[src/rtl/param_updown_counter.sv]
`default_nettype none
// ============================================================================
// Module   : param_updown_counter
// Purpose  : Parametrised loadable up/down counter with a programmable
//            terminal value (legal range 0..limit), wrap or saturate mode,
//            a registered terminal-count pulse and a sticky overflow flag.
// Revision : 1.0  initial release
// ----------------------------------------------------------------------------
// Parameters
//   WIDTH     : counter and data width in bits (>= 2)
//   RESET_VAL : value loaded into count on reset
// Ports
//   clk      in   clock, all state updates on rising edge
//   clr      in   synchronous active-low reset
//   en       in   count enable, one step per cycle
//   load     in   synchronous parallel load of din (priority over en)
//   din      in   parallel load data [WIDTH]
//   up_dn    in   1 = count up, 0 = count down
//   sat_mode in   1 = saturate at boundary, 0 = wrap
//   limit    in   terminal value [WIDTH]
//   ovf_clr  in   clears sticky ovf (a coincident boundary event wins)
//   count    out  current count, registered [WIDTH]
//   tc       out  one-cycle pulse the cycle after a boundary event
//   ovf      out  sticky boundary-event flag
// ============================================================================
module param_updown_counter #(
  parameter int               WIDTH     = 8,
  parameter logic [WIDTH-1:0] RESET_VAL = '0
) (
  input  logic             clk,
  input  logic             clr,
  input  logic             en,
  input  logic             load,
  input  logic [WIDTH-1:0] din,
  input  logic             up_dn,
  input  logic             sat_mode,
  input  logic [WIDTH-1:0] limit,
  input  logic             ovf_clr,
  output logic [WIDTH-1:0] count,
  output logic             tc,
  output logic             ovf
);

  localparam logic [WIDTH-1:0] C_ZERO = '0;
  localparam logic [WIDTH-1:0] C_ONE  = {{(WIDTH-1){1'b0}}, 1'b1};

  logic [WIDTH-1:0] count_q, count_d;
  logic             tc_q, tc_d;
  logic             ovf_q, ovf_d;
  logic             event_w;

  // Next-state logic. Priority: load > en > hold (reset handled in the
  // register process and overrides everything).
  always_comb begin
    count_d = count_q;
    event_w = 1'b0;

    if (load) begin
      count_d = din;
    end else if (en) begin
      if (count_q > limit) begin
        // Count left the legal range (load above limit, or limit lowered):
        // pull it back to the terminal value and flag it as a boundary.
        count_d = limit;
        event_w = 1'b1;
      end else if (up_dn) begin
        if (count_q == limit) begin
          event_w = 1'b1;
          count_d = sat_mode ? limit : C_ZERO;
        end else begin
          count_d = count_q + C_ONE;
        end
      end else begin
        if (count_q == C_ZERO) begin
          event_w = 1'b1;
          count_d = sat_mode ? C_ZERO : limit;
        end else begin
          count_d = count_q - C_ONE;
        end
      end
    end

    tc_d  = event_w;
    // Set has priority over clear so a coincident event is never lost.
    ovf_d = event_w | (ovf_q & ~ovf_clr);
  end

  always_ff @(posedge clk) begin
    if (!clr) begin
      count_q <= RESET_VAL;
      tc_q    <= 1'b0;
      ovf_q   <= 1'b0;
    end else begin
      count_q <= count_d;
      tc_q    <= tc_d;
      ovf_q   <= ovf_d;
    end
  end

  assign count = count_q;
  assign tc    = tc_q;
  assign ovf   = ovf_q;

endmodule
`default_nettype wire

[config.mk]
export PLATFORM = ihp-sg13g2
export DESIGN_NAME = param_updown_counter
export DESIGN_NICKNAME = d
export VERILOG_FILES = /design/src/rtl/param_updown_counter.sv
export SDC_FILE = /design/constraint.sdc
export NUM_CORES = 1
export LEC_CHECK = 0
export BUFFER_PORTS_ARGS = -buffer_cell sg13g2_buf_2
export CORE_ASPECT_RATIO = 1.1
export CORE_MARGIN = 20
export CORE_UTILIZATION = 40
export DETAILED_ROUTE_END_ITERATION = 8
export GPL_ROUTABILITY_DRIVEN = 0
export PLACE_DENSITY = 0.62
export SYNTH_ARGS = -nofsm -noshare
export SYNTH_HDL_FRONTEND = slang
export SYNTH_SLANG_ARGS = --single-unit
[constraint.sdc]
create_clock -name clk -period 3.8 [get_ports clk]
set_input_delay 0.76 -clock clk [delete_from_list [all_inputs] [get_ports clk]]
set_output_delay 0.76 -clock clk [all_outputs]
set_load 0.03 [all_outputs]
**Word level (Yosys, flattened, before mapping)**

Index checks and enable logic that the tools add are counted.

- Bits in registers: 10
- Bits of input ports: 23
- Output and inout port bits: 10
- Word-level logic and storage cells: 26

- Add/subtract/negate cells: 2
- Magnitude comparators: 1
- Eq/ne operators: 1
- Multiplexer cells: 14
- Bitwise gates (word level): 3
- Reduce and logical (&&, ||, !) cells: 2

Operator list:

| cell | count |
|---|---|
| two-way mux 8 bit | 8 |
| adder 8 x 1 -> 8 bit (second input constant) | 1 |
| == test 8 bit | 1 |
| greater-than comparator 8 bit | 1 |
| zero test 8 bit | 1 |
| subtractor 8 x 1 -> 8 bit (second input constant) | 1 |
| two-way mux 1 bit | 6 |
| nonzero test 2 bit | 1 |
| AND 1 bit | 1 |
| inverter 1 bit | 1 |
| OR 1 bit | 1 |

**Longest topological paths before layout**

Gate-level depths: netlist of run 1.

- Depth after elaboration: 7
- Mapped depth: 9
- Mapped depth without buffers: 7

**Worst setup path after synthesis of run 1**

OpenSTA, ideal clock, no wires.

- Kind: input to register
- Start: input limit[6]
- End: register count_q[5], in the netlist count[5]
- Library setup time: 0.127 ns
- Arrival: 1.649 ns
- Required time: 3.673 ns
- Path slack: 2.024 ns
- Stages on the path: 7
- Path buffers: 0
- Cell sequence: nand2b_1 -> a221oi_1 -> nand2_1 -> a221oi_1 -> nor2_1 -> a221oi_1 -> a21oi_1

- Cells in the longest elaborated chain, start to end: 6
- Elaborated cells on any way between the ends: 7
- Classes of those cells: order compare (1); eq/ne (1); mux (5)

RTL lines:

| element | line | RTL |
|---|---|---|
| from (decl) | 37 | `input logic [WIDTH-1:0] limit,` |
| branches (longest 3 deep; another with greater-than comparator 8 bit) | n/a |  |
| two-way mux 8 bit * | 61 | `if (count_q > limit) begin` |
| two-way mux 8 bit * | 60 | `end else if (en) begin` |
| two-way mux 8 bit * | 58 | `if (load) begin` |
| to (signal assigned) | 94 | `count_q <= count_d;` |
| to (decl) | 47 | `logic [WIDTH-1:0] count_q, count_d;` |

Every way passes the cells marked *. The select of a mux whose other input is x is not followed.
A chain may end at the register's enable or synchronous reset.

**Worst setup path after layout of run 1**

- Start: input limit[6]
- End: register count_q[0], in the netlist count[0]

The elaborated chain is that of the path after synthesis.

==> impl_metrics.ini, run 1 <==
[drt]
first_pass_iters = 6
vias = 1513
wl_per_cell_um = 25.2
wirelength_um = 5820
avgViaCountPerCell = 6.55
drt_iter0_drc = 86
antenna_left = 0
drc = 0

[worst_setup_path]
start_kind = primary input
r2r_setup_slack_ns = 2.08
crit_type = primary input to flop
endpoint_kind = flop
path_max_fanout = 8
critPathArrivalTime_ns = 2.04
required_ns = 3.83
r2r_start = count[5]
r2r_cells = 9
r2r-end = count[0]

[place]
dp_cells = 228
postPlaceCellArea_um2 = 2560
dpl.hpwl_um = 4940
portBuffers = 32
dp_slack_ns = 1.65

[sta]
finalSetupViolCount = 0
holdWs_ns = 0.305
slew_viol_final = 0
drv_fanout = 0
tns_ns = 0
min_period_ns = 2.01
fin_skew_ns = 0.00104
setup_ws_ns = 1.79
fmax_mhz = 498
hold_violations = 0
grt_setup_unrepaired = no
final.period_utilization_pct = 52.8
max_slew_margin_pct = 83.0
worstMarginPinSlew_ns = 0.426

[power]
ir_worst_vdd_mv = 1.44
cellPowerDensity_nw_per_um2 = 121
totalPowerFinal_mw = 0.315
p_leak_nw = 181

[synthesis]
avgSynthCellArea_um2 = 12.2
synth_seq_cells = 10
synth_warnings = 1
ys_types = 29
synth_area_um2 = 2280
netlist_instances = 187
synth_seq_area_share_pct = 21.4

[min_path]
holdPathEnd = ovf
whs_path_depth = 2
min_path_type = flop to flop
min-delay-start = ovf

[finish]
nFillCells = 357
final_core_util_pct = 48.1
fin_nets = 256
register_area_um2 = 490
areaGrowthSynthToFinish_pct = 13.8
antenna_cells = 0
multi_input_area_um2 = 1560
final_area_um2 = 2600
fin_cells = 231
drive_above_1_share_pct = 17.3

[die]
taps = 0
die_w_um = 112
chipHeight_um = 119
start_util_pct = 42.2
rows = 20
die_area_um2 = 13400
core_area_um2 = 5410
ios = 33

[clocking]
post_cts_resize_count = 0
postCtsSetupRepairBufs = 0
cts-root-buf = buf_4
path_clk_slew_ns = 0.04
postCtsHoldBufs = 0
clk_path_buf_depth = 2
clock_sinks = 10
cts_tree = done
cts_buffers = 3
clk_latency_ns = 0.16
htreeDepth = 1

[grt]
grt_pass1_wl_um = 9180
overflow = 0
groute.usage.overall_pct = 6.04
grt_antenna_before_repair = 0
grt_start_max_net_pins = 9
grt_pass1_vias = 1449

[flow_run]
cap_violations = 0

[run_status]
status = finished, final reports clean
==> registers in the layout, summed over array words and instances (netlist names) <==
register,cells
ovf,1
count,8
tc,1
==> Yosys cell counts <==
| library cell | number | area share (%) |
|---|---|---|
| a21o_1 | 4 | 2.2 |
| a21oi_1 | 17 | 6.8 |
| a221oi_1 | 9 | 5.7 |
| a22oi_1 | 2 | 0.95 |
| and2_1 | 2 | 0.79 |
| and3_1 | 5 | 2.8 |
| buf_1 | 1 | 0.32 |
| buf_2 | 3 | 1.2 |
| buf_4 | 4 | 2.5 |
| buf_8 | 3 | 3.1 |
| dfrbpq_1 | 10 | 21 |
| inv_1 | 12 | 2.9 |
| mux2_1 | 3 | 2.4 |
| nand2_1 | 16 | 5.1 |
| nand2b_1 | 17 | 6.8 |
| nand3_1 | 13 | 5.2 |
| nand3b_1 | 2 | 1.1 |
| nand4_1 | 6 | 2.9 |
| nor2_1 | 11 | 3.5 |
| nor2b_1 | 5 | 2.0 |
| nor3_1 | 8 | 3.2 |
| nor3_2 | 3 | 2.1 |
| nor4_1 | 2 | 0.95 |
| nor4_2 | 1 | 0.95 |
| o21ai_1 | 18 | 7.1 |
| or4_2 | 1 | 0.71 |
| tiehi | 1 | 0.32 |
| xnor2_1 | 6 | 3.8 |
| xor2_1 | 2 | 1.3 |
==> layout make-up <==
type	count	share of cell area [%]
multi-input cells	153	59.9
inverters	12	2.51
tie cells	10	2.79
clock buffers	3	1.67
flip-flops and latches	10	18.8
repair buffers	43	14.2
==> cell usage in the layout, fill, tap and decap left out, types with 10 or more instances in the layout <==
cell      instances
nor2_1           11
tiehi            10
nand3_1          13
a21oi_1          17
nand2b_1         17
o21ai_1          18
nand2_1          16
buf_2            32
inv_1            12
dfrbpq_1         10
buf_1            11
==> power breakdown <==
group	total (mW)	switching, mW	internal [mW]
clock network	0.0492	0.0202	0.0289
logic	0.109	0.0659	0.0430
registers	0.157	0.00559	0.152
total	0.315	0.0917	0.223
==> layer usage <==
metal | wire length (µm) | vias up | GRT usage [%]
Metal3 | 2510 | 58 | 9.15
Metal4 | 245 | 0 | 0
Metal1 | - | 755 | -
Metal2 | 3070 | 700 | 15.9
Metal5 | 0 | - | 0
==> critical path, cell delays in order <==
cell	delay (ns)
buf_2	0.07
nand2b_1	0.15
nand4_1	0.09
nor3_2	0.06
buf_1	0.14
a221oi_1	0.40
nand3_1	0.17
a21o_1	0.14
o21ai_1	0.04
==> worst max-delay path by stage <==
| stage | from | endpoint | slack (ns) | depth (start not counted) |
|---|---|---|---|---|
| after CTS | limit[5] | count[0] | 1.82 | 9 |
| final | limit[6] | count[0] | 1.79 | 9 |
| after global placement | limit[5] | count[0] | 1.70 | 9 |
| after global routing | limit[6] | count[3] | 1.67 | 8 |
| after detailed placement | limit[5] | count[0] | 1.65 | 9 |
| after floorplan | limit[6] | count[5] | 2.02 | 7 |
==> kinds of logic (layout without fill, tap and decap cells) <==
family / after synthesis / in the layout / synth area share [%]
other: 1 / 10 / 0.318
AOI/OAI and AO/OA: 50 / 50 / 22.8
muxes: 3 / 3 / 2.38
and+or+nand+nor: 92 / 92 / 38.0
DFF: 10 / 10 / 21.4
buffers and inverters: 23 / 58 / 10.0
xor gates and xnor gates: 8 / 8 / 5.08
(Power assumes the default switching activity.)
==> inputs of run 2 (changes only) <==
clock period = 2.1 ns   (was 3.8 ns; I/O delays follow)
==> run 2 against run 1 <==
  * Sequential power rose by 83%
  * Total power rose by 82%
  * Die area did not move
  * Worst hold slack improved by 0.013 ns
  * Global-route usage rose by 0.48 points
  * First-iteration DRC count rose by 17%
  * Largest cell class unchanged
  * Setup slack got worse by 1.3 ns
  * Clock power rose by 89%
  * Via count rose by 0.13%
  * Critical endpoint is now count[5]
  * Combinational power rose by 78%
  * Wire length rose by 4.2%
  * Sequential share of layout area fell by 0.052 points
==> impl_metrics.ini, run 2 (synthesis gave the netlist of run 1 again) <==
[run_status]
status = finished, final reports clean

[worst_setup_path]
required_ns = 2.14
path_max_fanout = 5
r2r_setup_slack_ns = 0.50
critPathArrivalTime_ns = 1.66
start_kind = primary input
r2r_cells = 9
endpoint_kind = flop
r2r_start = count[5]
crit_type = primary input to flop
r2r-end = count[5]

[clocking]
cts-root-buf = buf_4
post_cts_resize_count = 0
path_clk_slew_ns = 0.04
htreeDepth = 1
clk_path_buf_depth = 2
clk_latency_ns = 0.17
clock_sinks = 10
cts_buffers = 3
cts_tree = done
postCtsSetupRepairBufs = 0
postCtsHoldBufs = 0

[die]
start_util_pct = 42.2
rows = 20
taps = 0
chipHeight_um = 119
ios = 33
die_w_um = 112
core_area_um2 = 5410
die_area_um2 = 13400

[min_path]
min_path_type = flop to flop
whs_path_depth = 2
holdPathEnd = ovf
min-delay-start = ovf

[place]
portBuffers = 32
dpl.hpwl_um = 5090

[drt]
first_pass_iters = 4
avgViaCountPerCell = 6.53
drc = 0
antenna_left = 0
vias = 1515
wirelength_um = 6070
drt_iter0_drc = 101
wl_per_cell_um = 26.2

[finish]
antenna_cells = 0
areaGrowthSynthToFinish_pct = 14.1
drive_above_1_share_pct = 17.2
most-common-layout-cells = buf_2, o21ai_1, nand2b_1, a21oi_1, nand2_1
largest_reg_flops = 8
final_common_cell = buf_2
fin_nets = 257

[sta]
max_slew_margin_pct = 83.6
worstMarginPinSlew_ns = 0.410
final.period_utilization_pct = 76.9
fmax_mhz = 619
grt_setup_unrepaired = no
hold_violations = 0
slew_viol_final = 0
finalSetupViolCount = 0
min_period_ns = 1.61
tns_ns = 0
drv_fanout = 0
fin_skew_ns = 0.000666

[power]
p_comb_share_pct = 33.7
ir_worst_vdd_mv = 2.25
power.switching_mw = 0.169
p_sw_share_pct = 29.5
clockPowerShare_pct = 16.2
totalPowerFinal_mw = 0.574
p_seq_share_pct = 50.1
p_leak_nw = 177
cellPowerDensity_nw_per_um2 = 220
internal_power_mw = 0.404

[grt]
overflow = 0
groute.usage.overall_pct = 6.52
grt_antenna_before_repair = 0
grt_pass1_vias = 1479
grt_start_max_net_pins = 9
grt_pass1_wl_um = 9660

[flow_run]
cap_violations = 0
[run 2: power groups by stage]
stage	logic, mW	registers (mW)	clock network, mW
after floorplan	0.132	0.295	0
after global placement	0.189	0.290	0
after detailed placement	0.192	0.290	0
after CTS	0.193	0.287	0.0960
after global routing	0.215	0.288	0.104
final	0.194	0.287	0.0930
[run 2: worst max-delay path: stages]
cell,delay (ns)
buf_2,0.08
nand2b_1,0.15
a221oi_1,0.20
nand2_1,0.10
a221oi_1,0.31
nor2_1,0.15
a221oi_1,0.17
a21oi_1,0.09
[run 2: area by class of cell]
type / instances / area [µm²]
tie: 10 / 72.6
sequential: 10 / 490
clock buffer: 3 / 43.5
inverter: 12 / 65.3
fill: 376 / 2800
timing repair buffer: 44 / 377
multi-input combinational: 153 / 1560
[run 2: worst max path at each step]
stage	depth (start not counted)	startpoint	endpoint	slack, ns
2_1_floorplan	7	limit[6]	count[5]	0.66
3_3_place_gp	8	limit[6]	count[5]	0.33
3_5_place_dp	8	limit[6]	count[5]	0.37
4_1_cts	9	count[5]	count[5]	0.51
5_1_grt	8	count[5]	count[7]	0.35
6_report	8	limit[6]	count[5]	0.49
[run 2: per-layer routing]
metal,vias up,GRT usage [%],routed length (µm)
Metal2,674,17.7,3060
Metal1,762,-,-
Metal4,0,0.220,492
Metal3,79,9.34,2520
Metal5,-,0,0
[run 2: through the flow]
stage | hold slack (ns) | area (µm²) | utilization (%) | instances | worst slack, ns
after floorplan | 0.367 | 2350 | - | 196 | 0.664
after global placement | 0.296 | 2560 | 47.4 | 229 | 0.331
after detailed placement | 0.308 | 2560 | 47.4 | 229 | 0.367
after CTS | 0.320 | 2610 | 48.2 | 232 | 0.510
after global routing | 0.342 | 2610 | 48.2 | 232 | 0.354
final | 0.318 | 2610 | 48.2 | 232 | 0.486
==> inputs of run 3 (changes only) <==
PLACE_DENSITY = 0.64   (was 0.62)
clock period = 1.35 ns   (was 2.1 ns; I/O delays follow)
==> run 3 against run 2 <==
  * Flip-flop and latch count unchanged
  * First-iteration DRC count down 4.0%
  * Global-route usage up 0.10 points
  * Clock power up 76%
  * Setup slack worse by 0.48 ns
  * Worst hold slack worse by 0.054 ns
==> impl_metrics.ini, run 3 (synthesis gave the netlist of run 1 again) <==
[run_status]
status = finished, final reports clean

[finish]
drive_above_1_share_pct = 21.6
multi_input_area_um2 = 1590
register_area_um2 = 503
final_common_cell = buf_1
final_core_util_pct = 56.2
antenna_cells = 0
fin_nets = 307
most-common-layout-cells = buf_1, buf_2, o21ai_1, nand2b_1, nand2_1
areaGrowthSynthToFinish_pct = 33.1
fin_cells = 283
largest_reg_flops = 8
nFillCells = 345

[worst_setup_path]
cpMostUsedCell = o21ai_1
start_kind = flop
crit_type = flop to flop
path_max_fanout = 4
required_ns = 1.40
r2r_cells = 8
critPathMaxStageDelay_ns = 0.27
critPathArrivalTime_ns = 1.39
r2r_setup_slack_ns = 0.005
slowest_stage = or4_2
cp.buffers_inverters = 1
cp_cell_sequence = buf_2 > or4_2 > nand3b_1 > o21ai_1 > o21ai_1 > a21o_1 > a221oi_1 > nor2_1
r2r-end = count[3]
endpoint_kind = flop
r2r_start = count[2]
crit_family = simple AND/OR/NAND/NOR gates

[min_path]
min-delay-start = clr
holdPathEnd = tc
min_path_type = primary input to flop
whs_path_depth = 3

[clocking]
clock_sinks = 10
cts_buffers = 3
postCtsHoldBufs = 0
clk_latency_ns = 0.17
htreeDepth = 1
cts-root-buf = buf_4
cts_tree = done
path_clk_slew_ns = 0.05
clk_path_buf_depth = 2

[drt]
wl_metal3_um = 2610
wirelength_um = 6390
dr_wl_metal4_um = 432
wl_per_cell_um = 22.6
first_pass_iters = 4
avgViaCountPerCell = 5.82
antenna_left = 0
metal2_length_um = 3340
drt_iter0_drc = 97
vias = 1647
drc = 0

[grt]
groute.usage.overall_pct = 6.62
grt_antenna_before_repair = 0
grt_pass1_vias = 1631
grt_pass1_wl_um = 10000
grt_start_max_net_pins = 9
overflow = 0

[flow_run]
cap_violations = 0

[sta]
drv_fanout = 0
slew_viol_final = 0
fin_skew_ns = 0.00765
worstMarginPinSlew_ns = 0.210
grt_setup_unrepaired = yes
finalSetupViolCount = 0
min_period_ns = 1.35
final.period_utilization_pct = 99.7
hold_violations = 0
max_slew_margin_pct = 91.6
fmax_mhz = 743
setup_ws_ns = 0.00468

[die]
die_area_um2 = 13400
rows = 20
start_util_pct = 42.2
ios = 33
chipHeight_um = 119
die_w_um = 112
core_area_um2 = 5410
taps = 0

[power]
ir_worst_vdd_mv = 7.72
totalPowerFinal_mw = 0.977
cellPowerDensity_nw_per_um2 = 321
p_leak_nw = 156

[place]
portBuffers = 32
dpl.hpwl_um = 5320
dp_slack_ns = -0.133
dp_cells = 268
==> run 3: worst register-to-register path: stages (launching register included) <==
cell and delay [ns]:
dfrbpq_2 0.20, buf_2 0.09, or4_2 0.27, nand3b_1 0.15, o21ai_1 0.11, o21ai_1 0.07, a21o_1 0.11, a221oi_1 0.17
nor2_1 0.06
==> run 3: metal layers <==
| layer | GRT usage (%) | part of all wire, % |
|---|---|---|
| Metal4 | 0.586 | 6.8 |
| Metal5 | 0 | 0.11 |
| Metal3 | 9.86 | 41 |
| Metal2 | 17.1 | 52 |
==> run 3: worst max path at each step <==
stage,to,from,cells after the start
2_1_floorplan,count[5],count[5],9
3_3_place_gp,count[0],limit[1],9
3_5_place_dp,count[3],limit[1],8
4_1_cts,count[7],count[3],9
5_1_grt,count[7],count[2],9
6_report,count[3],count[2],8
==> run 3: area by class of cell <==
cell class	count	area share, %
Multi-Input combinational cell	153	52.3
Timing Repair Buffer	94	25.0
Tie cell	10	2.39
Sequential cell	10	16.5
Inverter	12	2.15
Clock buffer	4	1.67
==> run 3: repair_timing <==
item,in CTS,in global routing
setup buffers,4,7
endpoints found under the setup margin,6,10
gates resized for setup,2,10
hold endpoints to repair,0,0
cloned,0,0
pin swaps,4,14
==> run 3: power by group <==
part           total [mW]  internal, mW  switching (mW)
Sequential          0.445         0.431          0.0146
Combinational       0.368         0.162           0.206
Clock               0.164        0.0900          0.0739
==> run 3: per-stage QoR <==
step | hold slack (ns) | cell area (µm²) | TNS [ns]
after detailed placement | 0.308 | 2860 | -0.876
after global placement | 0.295 | 2860 | -0.679
after global routing | 0.276 | 3040 | -0.532
after floorplan | 0.352 | 2360 | 0
after CTS | 0.264 | 2950 | -0.00167
final | 0.264 | 3040 | 0
